`src/rtl/mem_arb_pkg.sv`:
```
// Shared definitions for the IF/MEM memory-port arbiter.
// Optional feature macro: ARB_ROUND_ROBIN_EN (alternating grants when both request).
package mem_arb_pkg;

    // Default widths, matching MemAddr / MemValue / ActBit of the ram_uart device
    localparam int ADDR_W_DEF = 16;
    localparam int DATA_W_DEF = 16;
    localparam int ACT_W_DEF  = 16;

    // Transaction sequencing: one request in flight at a time
    typedef enum logic [1:0] {
        ST_IDLE = 2'd0,
        ST_WAIT = 2'd1,
        ST_RESP = 2'd2
    } arb_state_t;

    // Requester identifiers used by the grant picker and the FSM
    localparam logic GRANT_IF  = 1'b0;
    localparam logic GRANT_MEM = 1'b1;

endpackage

```
`src/rtl/arb_grant_sel.sv`:
```
// Combinational grant picker for the memory-port arbiter.
// With ARB_ROUND_ROBIN_EN defined, simultaneous requests alternate against
// last_grant; otherwise MEM always wins a tie and last_grant is ignored.
import mem_arb_pkg::*;

module arb_grant_sel (
    input  logic if_req,
    input  logic mem_req,
    input  logic last_grant,
    output logic grant_valid,
    output logic grant_id
);

`ifndef ARB_ROUND_ROBIN_EN
    // Fixed priority needs no history; the name keeps the unused input quiet
    logic w_unused_last_grant;
    assign w_unused_last_grant = last_grant;
`endif

    // Pick a single requester from the current request lines
    always_comb begin
        grant_valid = if_req | mem_req;
        grant_id    = GRANT_IF;
`ifdef ARB_ROUND_ROBIN_EN
        if (if_req && mem_req) begin
            grant_id = (last_grant == GRANT_IF) ? GRANT_MEM : GRANT_IF;
        end else if (mem_req) begin
            grant_id = GRANT_MEM;
        end
`else
        // MEM holds the older instruction, so it takes precedence
        if (mem_req) begin
            grant_id = GRANT_MEM;
        end
`endif
    end

endmodule

```
`src/rtl/mem_port_arbiter.sv`:
```
// Shares the single ram_uart memory/UART port between the instruction-fetch
// and memory-stage requesters. Each transaction carries a fresh act token and
// completes only when the device reports done with that same token.
// Optional feature macro: ARB_ROUND_ROBIN_EN (alternating grants on contention).
import mem_arb_pkg::*;

module mem_port_arbiter #(
    parameter int ADDR_W = ADDR_W_DEF,
    parameter int DATA_W = DATA_W_DEF,
    parameter int ACT_W  = ACT_W_DEF
) (
    input  logic              clk,
    input  logic              rst,
    // Instruction-fetch requester (read only)
    input  logic              if_req,
    input  logic [ADDR_W-1:0] if_addr,
    output logic [DATA_W-1:0] if_rdata,
    output logic              if_ack,
    // Memory-stage requester
    input  logic              mem_req,
    input  logic              mem_we,
    input  logic [ADDR_W-1:0] mem_addr,
    input  logic [DATA_W-1:0] mem_wdata,
    output logic [DATA_W-1:0] mem_rdata,
    output logic              mem_ack,
    // ram_uart device side
    output logic              dev_need_work,
    output logic              dev_rd,
    output logic              dev_wr,
    output logic [ADDR_W-1:0] dev_addr,
    output logic [DATA_W-1:0] dev_wdata,
    output logic [ACT_W-1:0]  dev_act,
    input  logic [ACT_W-1:0]  dev_act_ret,
    input  logic              dev_done,
    input  logic [DATA_W-1:0] dev_rdata,
    // Status
    output logic              busy
);

    localparam logic [ACT_W-1:0] ACT_ONE = {{(ACT_W-1){1'b0}}, 1'b1};

    arb_state_t r_state;
    logic       r_gnt;          // requester owning the transaction in flight
    logic       w_grant_valid;
    logic       w_grant_id;
    logic       w_last_grant;
    logic       w_done_ok;

`ifdef ARB_ROUND_ROBIN_EN
    logic       r_last_grant;
    assign w_last_grant = r_last_grant;
`else
    assign w_last_grant = GRANT_IF;
`endif

    arb_grant_sel u_grant_sel (
        .if_req      (if_req),
        .mem_req     (mem_req),
        .last_grant  (w_last_grant),
        .grant_valid (w_grant_valid),
        .grant_id    (w_grant_id)
    );

    // A done pulse only counts when it carries the token we issued
    assign w_done_ok = dev_done && (dev_act_ret == dev_act);

    assign busy = (r_state != ST_IDLE);

    // Transaction FSM with registered device and requester outputs
    always_ff @(posedge clk) begin
        if (rst) begin
            r_state       <= ST_IDLE;
            r_gnt         <= GRANT_IF;
`ifdef ARB_ROUND_ROBIN_EN
            r_last_grant  <= GRANT_IF;
`endif
            if_ack        <= 1'b0;
            mem_ack       <= 1'b0;
            if_rdata      <= '0;
            mem_rdata     <= '0;
            dev_need_work <= 1'b0;
            dev_rd        <= 1'b1;
            dev_wr        <= 1'b0;
            dev_addr      <= '0;
            dev_wdata     <= '0;
            dev_act       <= '0;
        end else begin
            // Acks are single-cycle pulses unless raised below
            if_ack  <= 1'b0;
            mem_ack <= 1'b0;

            case (r_state)
                ST_IDLE: begin
                    // Idle bus: RAM bus tri-stated (rd=1), no write
                    dev_need_work <= 1'b0;
                    dev_rd        <= 1'b1;
                    dev_wr        <= 1'b0;
                    if (w_grant_valid) begin
                        r_gnt   <= w_grant_id;
`ifdef ARB_ROUND_ROBIN_EN
                        r_last_grant <= w_grant_id;
`endif
                        dev_act <= dev_act + ACT_ONE;
                        if (w_grant_id == GRANT_MEM) begin
                            dev_addr  <= mem_addr;
                            dev_wdata <= mem_wdata;
                            dev_rd    <= ~mem_we;
                            dev_wr    <= mem_we;
                        end else begin
                            dev_addr  <= if_addr;
                            dev_rd    <= 1'b1;
                            dev_wr    <= 1'b0;
                        end
                        dev_need_work <= 1'b1;
                        r_state       <= ST_WAIT;
                    end
                end

                ST_WAIT: begin
                    // Device lines stay frozen until the matching done arrives
                    if (w_done_ok) begin
                        if (!dev_wr) begin
                            if (r_gnt == GRANT_MEM) begin
                                mem_rdata <= dev_rdata;
                            end else begin
                                if_rdata  <= dev_rdata;
                            end
                        end
                        if (r_gnt == GRANT_MEM) begin
                            mem_ack <= 1'b1;
                        end else begin
                            if_ack  <= 1'b1;
                        end
                        dev_need_work <= 1'b0;
                        dev_rd        <= 1'b1;
                        dev_wr        <= 1'b0;
                        r_state       <= ST_RESP;
                    end
                end

                ST_RESP: begin
                    // Ack visible this cycle; requests are sampled again in IDLE
                    r_state <= ST_IDLE;
                end

                default: begin
                    r_state <= ST_IDLE;
                end
            endcase
        end
    end

endmodule

```
`config.mk`:
```
export PLATFORM = ihp-sg13g2
export DESIGN_NAME = mem_port_arbiter
export DESIGN_NICKNAME = d
export VERILOG_FILES = /design/src/rtl/mem_arb_pkg.sv /design/src/rtl/arb_grant_sel.sv /design/src/rtl/mem_port_arbiter.sv
export SDC_FILE = /design/constraint.sdc
export NUM_CORES = 1
export LEC_CHECK = 0
export BUFFER_PORTS_ARGS = -buffer_cell sg13g2_buf_2
export CELL_PAD_IN_SITES_DETAIL_PLACEMENT = 2
export CELL_PAD_IN_SITES_GLOBAL_PLACEMENT = 2
export CORE_MARGIN = 24
export CORE_UTILIZATION = 33
export CTS_BUF_LIST = sg13g2_buf_8
export CTS_CLUSTER_DIAMETER = 50
export CTS_CLUSTER_SIZE = 4
export DETAILED_ROUTE_END_ITERATION = 10
export GPL_ROUTABILITY_DRIVEN = 0
export PLACE_DENSITY_LB_ADDON = 0.3
export SLEW_MARGIN = 20
export SYNTH_ARGS = -nofsm -noshare
export SYNTH_HDL_FRONTEND = slang
export SYNTH_SLANG_ARGS = --single-unit
```
`constraint.sdc`:
```
create_clock -name clk -period 1.8 [get_ports clk]
set_input_delay 0.36 -clock clk [delete_from_list [all_inputs] [get_ports clk]]
set_output_delay 0.36 -clock clk [all_outputs]
set_load 0.005 [all_outputs]
```
Word level (Yosys, flattened, before mapping)

Cells that the tools add are included.

Flip-flop bits (word level): 88
Bits of input ports: 86
Output and inout bits: 86
Word-level logic and storage cells: 51

$add $sub $neg: 1
Eq/ne operators: 4
Mux-type cells: 17
Bitwise logic cells: 6
Reduce and logical (&&, ||, !) cells: 11

Operator list:

| cell                                                | count |
|---|---|
| adder 16 x 1 -> 16 bit, second input constant       | 1 |
| equality test 16 bit                                | 1 |
| two-way mux 16 bit                                  | 1 |
| two-way mux 1 bit                                   | 10 |
| AND reduction 4 bit                                 | 2 |
| one-hot mux 1 bit (2 select lines)                  | 3 |
| AND reduction 2 bit                                 | 3 |
| inverter 1 bit                                      | 5 |
| two-way mux 2 bit                                   | 2 |
| one-hot mux 2 bit (2 select lines)                  | 1 |
| nonzero test 2 bit                                  | 2 |
| AND reduction 3 bit                                 | 1 |
| OR reduction 3 bit                                  | 1 |
| equality test 2 x 1 -> 1 bit, second input constant | 1 |
| logical NOT 2 bit                                   | 1 |
| != test 2 x 1 -> 1 bit, second input constant       | 1 |
| != test 2 bit, second input constant                | 1 |
| logical AND 1 bit                                   | 1 |
| OR 1 bit                                            | 1 |

Longest topological paths before layout

Gate-level depths: netlist of the first run.

Depth after elaboration: 4
Gate-level depth with buffers: 8
Depth with buffers taken out: 6

Modules after synthesis

Synthesis of the first run repeated with hierarchy kept, for this count alone.

Cell total of the unflattened synthesis: 455
Area total of the unflattened synthesis: 7981.4 um^2

By module, submodules not included:

| module           | instances | cells an instance | area each (um^2) | seq. area each (um^2) |
|---|---|---|---|---|
| mem_port_arbiter | 1         | 453               | 7965.1           | 4311.0 |
| arb_grant_sel    | 1         | 2                 | 16.3             | 0.0 |

Worst setup path after synthesis of the first run

OpenSTA, ideal clock, no wires.

Kind: input to register
From: input dev_act_ret[15]
To: register if_rdata[14]
Library setup time: 0.122 ns
Arrival time: 1.359 ns
Data required time: 1.678 ns
Setup slack: 0.319 ns
Stages on the path: 8
Buffers on the path: 3
Path through: xor2_1 -> nor4_1 -> nand4_1 -> buf_2 -> nor4_2 -> buf_4 -> buf_8 -> mux2_1

Longest elaborated chain between the ends: 3

Ends and longest elaborated chain:

| item                                 | RTL line                | RTL |
|---|---|---|
| from (decl)                          | mem_port_arbiter.sv:33  | `input logic [ACT_W-1:0] dev_act_ret,` |
| equality test 16 bit                 | mem_port_arbiter.sv:65  | `assign w_done_ok = dev_done && (dev_act_ret == dev_act);` |
| logical AND 1 bit                    | mem_port_arbiter.sv:65  |  |
| AND reduction 4 bit (no source line) | --                      |  |
| to (signal assigned)                 | mem_port_arbiter.sv:126 | `if_rdata <= dev_rdata;` |
| to (decl)                            | mem_port_arbiter.sv:17  | `output logic [DATA_W-1:0] if_rdata,` |

No other way between the ends.
A chain may end at the register's enable or synchronous reset.

Worst setup path in the final report of the first run

From: register dev_act[6]
To: register mem_rdata[7]

Longest elaborated chain between the ends: 3

Ends and longest elaborated chain:

| item                                 | RTL line                | RTL |
|---|---|---|
| from (decl)                          | mem_port_arbiter.sv:32  | `output logic [ACT_W-1:0] dev_act,` |
| from (signal assigned)               | mem_port_arbiter.sv:103 | `dev_act <= dev_act + ACT_ONE;` |
| equality test 16 bit                 | mem_port_arbiter.sv:65  |  |
| logical AND 1 bit                    | mem_port_arbiter.sv:65  |  |
| AND reduction 4 bit (no source line) | --                      |  |
| to (signal assigned)                 | mem_port_arbiter.sv:124 | `mem_rdata <= dev_rdata;` |
| to (decl)                            | mem_port_arbiter.sv:24  | `output logic [DATA_W-1:0] mem_rdata,` |

No other way between the ends.

==> impl_metrics.tcl, run 1 <==
set metrics [dict create \
    status "complete, but fails checks" \
    violations "max-fanout violations" \
    firstDrtPassIters 4 \
    cp_max_fo 8 \
    critPathArrivalTime_ns 1.70 \
    avgSynthCellArea_um2 18.6 \
    grt_pass1_vias 4102 \
    postCtsSetupRepairBufs 0 \
    holdWs_ns 0.298 \
    drt-initial-drc-count 101 \
    post-route-min-period_ns 1.59 \
    rrSetupSlack_ns 0.21 \
    cts_resized 0 \
    hold_class "reg -> reg" \
    placementRows 40 \
    synth_top_cell_by_area "dfrbpq_1" \
    cts_root_buf "buf_8" \
    htree_levels 4 \
    finish.net_count 798 \
    ys_ff_latch 88 \
    finalSetupViolations 0 \
    pre_cts_slack_ns 0.0354 \
    area_growth_pct 34.0 \
    cts_max_path_buffers 2 \
    grt_setup_unrepaired "no" \
    synth_area_leaders "dfrbpq_1 (55%), mux2_1 (11%), nor2b_1 (5.7%)" \
    synth_area_um2 7910 \
    synth_flop_cell "dfrbpq_1" \
    grtUsageTotal_pct 6.81 \
    yosys_warnings 1 \
    hold_viol 0 \
    timing.final.crit_share_pct 88.1 \
    yosysUniqueCellTypes 29 \
    numClockSinks 88 \
    start_util_pct 33.8 \
    drc 0 \
    tightest_slew_ns 0.271 \
    cp-start-kind "flip-flop" \
    required_ns 1.91 \
    fmax_mhz 631 \
    dpl.hpwl_um 17300 \
    grt_pass1_wl_um 31000 \
    antenna_found_initial 0 \
    nWellTaps 0 \
    clkTransAtPathRegs_ns 0.03 \
    layout-drive-gt1-share_pct 28.0 \
    core_area_um2 23400 \
    finalSetupTns_ns 0 \
    cts_tree "done" \
    ir_drop_mv 4.45 \
    routed_wl_um 20700 \
    leakage_nw 832 \
    hold_buffers 0 \
    setup_slack_ns 0.214 \
    fin_skew_ns 0.00587 \
    wire_per_inst_um 28.9 \
    insertion_delay_ns 0.23 \
    diodes 0 \
    die_x_um 203 \
    vias_per_cell 5.02 \
    critPathKind "reg -> reg" \
    drv_fanout 1 \
    power_per_cell_area_nw_per_um2 414 \
    die_area_um2 41100 \
    drv_cap 0 \
    boundaryPins 172 \
    vias 3602 \
    slew_violations 0 \
    yosys.area.top_type_share_pct 54.5 \
    relSlewSlack_pct 89.2 \
    power_mw 4.38 \
    port_buffers 171 \
    seq_area_frac_synth_pct 54.5 \
    grt_overflow 0 \
    worstSetupEndpointType "flip-flop" \
    synth_cells 426 \
    numCtsBuffers 17 \
    postRouteAntennaNets 0 \
    die_y_um 203 \
    grt_max_degree 17 \
]
==> worst max-delay path, cell delays in order (launching register included) <==
cell,delay [ns]
dfrbpq_1,0.24
xor2_1,0.13
nor4_1,0.18
nand4_1,0.18
buf_2,0.16
nor4_2,0.17
buf_8,0.14
buf_1,0.10
mux2_1,0.17
==> final timing paths <==
kind / startpoint / endpoint / cells past startpoint
setup / recovery: dev_act[6]$_SDFFE_PP0P_ / mem_rdata[7]$_SDFFE_PP0P_ / 8
hold / removal: dev_wdata[5]$_SDFFE_PP0P_ / dev_wdata[5]$_SDFFE_PP0P_ / 2
setup reg to reg: dev_act[6]$_SDFFE_PP0P_ / mem_rdata[7]$_SDFFE_PP0P_ / 8
hold reg to reg: dev_wdata[5]$_SDFFE_PP0P_ / dev_wdata[5]$_SDFFE_PP0P_ / 2
==> state kept, by name (all words and copies together) (netlist names) <==
register,cells
dev_wr,1
dev_addr,16
dev_wdata,16
if_rdata,16
mem_ack,1
r_gnt,1
mem_rdata,16
dev_rd,1
dev_need_work,1
r_state,2
if_ack,1
dev_act,16
==> cells in the final DEF (no fill, tap or decap), drive strengths merged <==
cell,Yosys,layout
inv,5,13
buf,31,228
nand2,39,39
and2,5,5
nor4,8,8
xor2,21,21
nor2,50,50
a21o,2,2
nor2b,50,50
dfrbpq,88,88
xnor2,7,7
or3,4,4
mux2,48,48
a21oi,24,24
a22oi,2,2
nand4,8,8
o21ai,9,9
nand2b,2,2
tiehi,1,88
nor3,17,17
nand3,3,3
or2,2,2
==> through the flow <==
stage | utilization, % | cells | instance area, um2
final | 45.3 | 718 | 10600
after global routing | 45.3 | 718 | 10600
after CTS | 45.3 | 718 | 10600
after detailed placement | 43.4 | 693 | 10100
after global placement | 43.4 | 693 | 10100
after floorplan | - | 513 | 8540
==> per-layer routing <==
layer | global-route usage, % | up-vias | wire length (um)
Metal5 | 0 | - | 0
Metal4 | 0 | 0 | 183
Metal3 | 9.84 | 15 | 8390
Metal2 | 18.3 | 1607 | 12200
Metal1 | - | 1980 | -
==> logic make-up (layout without fill, tap and decap cells) <==
group           Yosys count  after routing  share of synthesized area (%)
xor+xnor                 28             28                           5.14
flops                    88             88                           54.5
buf+inv                  36            241                           4.22
other cells               1             88                         0.0918
simple gates            188            188                           20.5
compound gates           37             37                           4.45
mux                      48             48                           11.0
==> synth_stat cells (2+ instances only) <==
library cell,number
or3_1,4
nand3_1,3
dfrbpq_1,88
nand4_1,8
o21ai_1,9
a22oi_1,2
inv_1,4
buf_1,20
xor2_1,21
nor4_2,3
buf_8,2
nor3_1,17
and2_1,5
buf_4,5
a21o_1,2
nor2_1,49
nor4_1,5
nand2_1,39
buf_2,4
a21oi_1,23
nand2b_1,2
nor2b_1,50
or2_1,2
mux2_1,48
xnor2_1,7
==> power breakdown <==
part,internal [mW],switching (mW)
clock network,0.701,0.514
logic,0.179,0.205
registers,2.75,0.0354
total,3.63,0.754
==> layout make-up <==
class	count	area, um2
fillers	1566	12800
flip-flops and latches	88	4310
multi-input cells	301	3250
repair buffers	211	1910
tie cells	88	639
clock buffers	17	401
clock inverters	8	43.5
inverters	5	32.7
Power figures use the tool's default switching activity.
==> run 2: changes to the inputs <==
- ABC_AREA: not set -> 1
- CORE_UTILIZATION: 33 -> 32
==> impl_metrics.tcl, run 2 <==
set metrics [dict create \
    hold_viol 0 \
    yosysUniqueCellTypes 26 \
    core_area_um2 22400 \
    final_common_cell "buf_2" \
    cts_resized 0 \
    grt_setup_unrepaired "no" \
    grtUsageTotal_pct 7.36 \
    area_growth_pct 37.6 \
    multi_input_area_um2 2640 \
    die_y_um 200 \
    cts_tree "done" \
    fin_skew_ns 0.00482 \
    numClockSinks 88 \
    relSlewSlack_pct 85.7 \
    post-route-min-period_ns 1.62 \
    synth_cells 460 \
    power_mw 4.31 \
    nWellTaps 0 \
    seq_area_frac_synth_pct 58.0 \
    ir_drop_mv 12.9 \
    synth_area_leaders "dfrbpq_1 (58%), nor2_1 (8.7%), a21oi_1 (6.5%)" \
    rrSetupSlack_ns 0.18 \
    boundaryPins 172 \
    start_util_pct 33.1 \
    dpl.hpwl_um 18200 \
    diodes 0 \
    metal2_length_um 12400 \
    vias 3888 \
    numCtsBuffers 17 \
    cts_root_buf "buf_8" \
    wire_per_inst_um 28.5 \
    hold_class "in -> reg" \
    cts_max_path_buffers 2 \
    slew_violations 0 \
    drv_fanout 1 \
    avgSynthCellArea_um2 16.2 \
    holdWs_ns 0.291 \
    critPathArrivalTime_ns 1.71 \
    drv_cap 0 \
    insertion_delay_ns 0.23 \
    synth_area_um2 7430 \
    finish.net_count 846 \
    synth_xor_xnor_area_share_pct 1.56 \
    status "complete, but fails checks" \
    wl_metal3_um 9230 \
    vias_per_cell 5.08 \
    ys_ff_latch 88 \
    die_area_um2 40200 \
    routed_wl_um 21800 \
    antenna_found_initial 0 \
    synth_common_cells "nor2_1 (89), dfrbpq_1 (88), a21oi_1 (53)" \
    violations "max-fanout violations" \
    synth_comb_area_leader "simple AND/OR/NAND/NOR gates" \
    crit_path_max_incr_delay_ns 0.20 \
    die_x_um 200 \
    finalSetupTns_ns 0 \
    firstDrtPassIters 4 \
    synth_most_common_cell "nor2_1" \
    yosys.area.top_type_share_pct 58.0 \
    htree_levels 4 \
    muxShareOfSynthArea_pct 0 \
    grt_pass1_vias 4408 \
    yosys_warnings 1 \
    grt_max_degree 17 \
    required_ns 1.89 \
    critPathKind "reg -> reg" \
    tightest_slew_ns 0.359 \
    clkTransAtPathRegs_ns 0.03 \
    layout_common_cells "buf_2 (175), nor2_1 (89), dfrbpq_1 (88), tiehi (88), a21oi_1 (53)" \
    leakage_nw 786 \
    grt_pass1_wl_um 32300 \
    placementRows 39 \
    finalSetupViolations 0 \
    synth_top_cell_by_area "dfrbpq_1" \
    port_buffers 171 \
    layout-drive-gt1-share_pct 27.3 \
    crit_chain "inv_1 -> a22oi_1 -> nand2_1 -> nor3_1 -> nand3_1 -> buf_4 -> nor3_2 -> nand2_1 -> nor2_2 -> buf_2 -> nor2_1 -> nor3_1" \
    drt-initial-drc-count 103 \
    worstSetupEndpointType "flip-flop" \
    cp-start-kind "flip-flop" \
    fmax_mhz 618 \
    final_core_util_pct 45.6 \
    power_per_cell_area_nw_per_um2 421 \
    timing.final.crit_share_pct 89.9 \
    grt_overflow 0 \
    cpMaxStageDelayCell "dfrbpq_1" \
    synth_flop_cell "dfrbpq_1" \
    synth-compound-area-share_pct 11.7 \
    postRouteAntennaNets 0 \
    synth-simple-area-share_pct 22.3 \
    metal4_length_um 123 \
    cp_max_fo 6 \
    drc 0 \
    regArea_um2 4310 \
    final.fill_count 1544 \
]
run 2: cell types whose count changed in the layout (fill, tap and decap cells not counted), sizes merged, moves of 7 or more:
cell and change:
nand2 -20, nor2b -28, a21oi +29, mux2 -48, nor4 -7, buf +9, inv +39, nor3 +34
o21ai +30, xor2 -19, nor2 +46
run 2: layer usage:
metal / track usage [%] / vias to the layer above / part of all wire [%]
Metal3: 11.1 / 22 / 42
Metal4: 0 / 0 / 0.56
Metal2: 19.2 / 1772 / 57
Metal5: 0 / - / 0
Metal1: - / 2094 / -
run 2: what timing repair did:
action / 4_1_cts / 5_1_grt
setup endpoints to repair: 0 / 26
setup buffers: 0 / 8
hold buffers: 0 / 0
run 2: cell families after synthesis:
group,after synthesis
other,1
flip-flops,88
AND/OR/NAND/NOR,198
XOR/XNOR,8
AO/OA/AOI/OAI,95
buffers and inverters,70
run 2: area by class of cell:
type                            instances  share of cell area [%]
Sequential cell                        88                    42.1
Multi-Input combinational cell        301                    25.8
Timing Repair Buffer                  220                    19.0
Tie cell                               88                    6.24
Clock buffer                           17                    3.92
Inverter                               44                    2.41
Clock inverter                          8                   0.426
run 2: critical path: cells and delay by family, from the launching register on:
kind / cells / cell delay, ns
buffers and inverters: 3 / 0.34
AOI/OAI and AO/OA: 1 / 0.11
and+or+nand+nor: 8 / 0.82
DFF: 1 / 0.20
run 2: path summary, 6_finish.rpt:
kind	from	endpoint	cells after the start
worst max-delay path	dev_act[10]$_SDFFE_PP0P_	mem_rdata[11]$_SDFFE_PP0P_	12
worst min-delay path	mem_wdata[5]	dev_wdata[5]$_SDFFE_PP0P_	3
worst max register to register	dev_act[10]$_SDFFE_PP0P_	mem_rdata[11]$_SDFFE_PP0P_	12
worst min register to register	if_rdata[12]$_SDFFE_PP0P_	if_rdata[12]$_SDFFE_PP0P_	2
run 2: through the flow:
| stage | instances | area [um2] | setup WS (ns) |
|---|---|---|---|
| finish | 766 | 10200 | 0.182 |
| global route | 766 | 10200 | 0.00280 |
| CTS | 758 | 10200 | 0.0999 |
| detailed placement | 733 | 9720 | -0.0340 |
| global placement | 733 | 9720 | 0.0667 |
| floorplan | 547 | 8060 | 0.278 |
run 2: where the power goes:
group          internal (mW)  switching, mW
clock                  0.701          0.527
combinational          0.139          0.178
sequential              2.73         0.0287
total                   3.57          0.734
==> run 3: changes to the inputs <==
- CORE_UTILIZATION: 32 -> 31
- CTS_BUF_LIST: sg13g2_buf_8 -> not set
==> impl_metrics.tcl, run 3 (synthesis results as in run 2) <==
set metrics [dict create \
    status "complete, but fails checks" \
    violations "max-fanout violations" \
    grt_overflow 0 \
    port_buffers 171 \
    required_ns 1.97 \
    holdWs_ns 0.217 \
    die_x_um 203 \
    finalSetupViolations 0 \
    critPathArrivalTime_ns 1.78 \
    timing.final.crit_share_pct 89.2 \
    drt-initial-drc-count 117 \
    slew_violations 0 \
    grtUsageTotal_pct 6.95 \
    numClockSinks 88 \
    start_util_pct 31.8 \
    leakage_nw 840 \
    grt_max_degree 17 \
    antenna_found_initial 0 \
    diodes 0 \
    vias_per_cell 5.05 \
    cts_max_path_buffers 2 \
    fmax_mhz 623 \
    wire_per_inst_um 28.0 \
    layout-drive-gt1-share_pct 27.6 \
    firstDrtPassIters 4 \
    grt_pass1_wl_um 32000 \
    worstSetupEndpointType "flip-flop" \
    htree_levels 4 \
    postRouteAntennaNets 0 \
    cp_max_fo 5 \
    relSlewSlack_pct 85.8 \
    area_growth_pct 41.7 \
    fin_skew_ns 0.00524 \
    hold_viol 0 \
    vias 3844 \
    nWellTaps 0 \
    power_per_cell_area_nw_per_um2 480 \
    fin_cells 761 \
    placed_cells 730 \
    insertion_delay_ns 0.30 \
    cts_tree "done" \
    dpl.hpwl_um 17700 \
    drv_cap 0 \
    layout_common_cells "buf_2 (174), nor2_1 (89), dfrbpq_1 (88), tiehi (88), a21oi_1 (53)" \
    tightest_slew_ns 0.356 \
    finish.net_count 841 \
    hold_class "in -> reg" \
    critPathKind "reg -> reg" \
    ir_drop_mv 9.93 \
    hold_buffers 0 \
    final_common_cell "buf_2" \
    cts_root_buf "buf_8" \
    grt_pass1_vias 4388 \
    die_area_um2 41100 \
    placementRows 40 \
    setup_slack_ns 0.194 \
    post-route-min-period_ns 1.61 \
    drc 0 \
    clkTransAtPathRegs_ns 0.03 \
    core_area_um2 23400 \
    finalSetupTns_ns 0 \
    power_mw 5.05 \
    numCtsBuffers 17 \
    drv_fanout 1 \
    die_y_um 203 \
    cp-start-kind "flip-flop" \
    routed_wl_um 21300 \
    boundaryPins 172 \
    pre_cts_slack_ns -0.0239 \
]
[run 3: cell count changes in the layout (fill, tap and decap cells not counted), sizes merged]
cell  previous run  this run
buf            237       232
[run 3: worst paths after layout]
check	from	end	slack, ns	cells after the start
max	dev_act[10]$_SDFFE_PP0P_	mem_rdata[12]$_SDFFE_PP0P_	0.19	12
max reg2reg	dev_act[10]$_SDFFE_PP0P_	mem_rdata[12]$_SDFFE_PP0P_	0.19	12
min	rst	if_rdata[10]$_SDFFE_PP0P_	0.22	2
min reg2reg	if_rdata[12]$_SDFFE_PP0P_	if_rdata[12]$_SDFFE_PP0P_	0.31	2
[run 3: repair_timing]
action                                  CTS  global route
endpoints found under the setup margin    0            34
resized for setup                         0             5
setup buffers                             0             6
[run 3: cell type report]
class                           count  area, um2
Clock buffer                       17        749
Clock inverter                      8       43.5
Fill cell                        1585      12800
Inverter                           44        249
Multi-Input combinational cell    301       2650
Sequential cell                    88       4310
Tie cell                           88        639
Timing Repair Buffer              215       1900
[run 3: metrics by stage]
stage               area (um2)  util [%]
global route             10500      45.1
global placement          9670      41.4
finish                   10500      45.1
detailed placement        9670      41.4
CTS                      10500      44.8
floorplan                 8060         -
[run 3: layer usage]
| metal | wire (um) | track usage (%) | vias up |
|---|---|---|---|
| Metal1 | - | - | 2082 |
| Metal2 | 12200 | 18.0 | 1740 |
| Metal3 | 9080 | 10.6 | 22 |
| Metal4 | 72 | 0 | 0 |
| Metal5 | 0 | 0 | - |
[run 3: where the power goes]
part           switching, mW  internal, mW
Clock                  0.631          1.34
Combinational          0.176         0.137
Sequential            0.0293          2.74
Total                  0.837          4.22
[run 3: critical path, stage by stage (launching register included)]
cell	delay (ns)
dfrbpq_1	0.21
inv_2	0.08
a22oi_1	0.09
nand2_1	0.07
nor3_1	0.11
nand3_1	0.17
nor3_2	0.19
buf_1	0.11
nand3_1	0.09
buf_4	0.10
buf_1	0.11
nor2_1	0.09
nor3_1	0.06
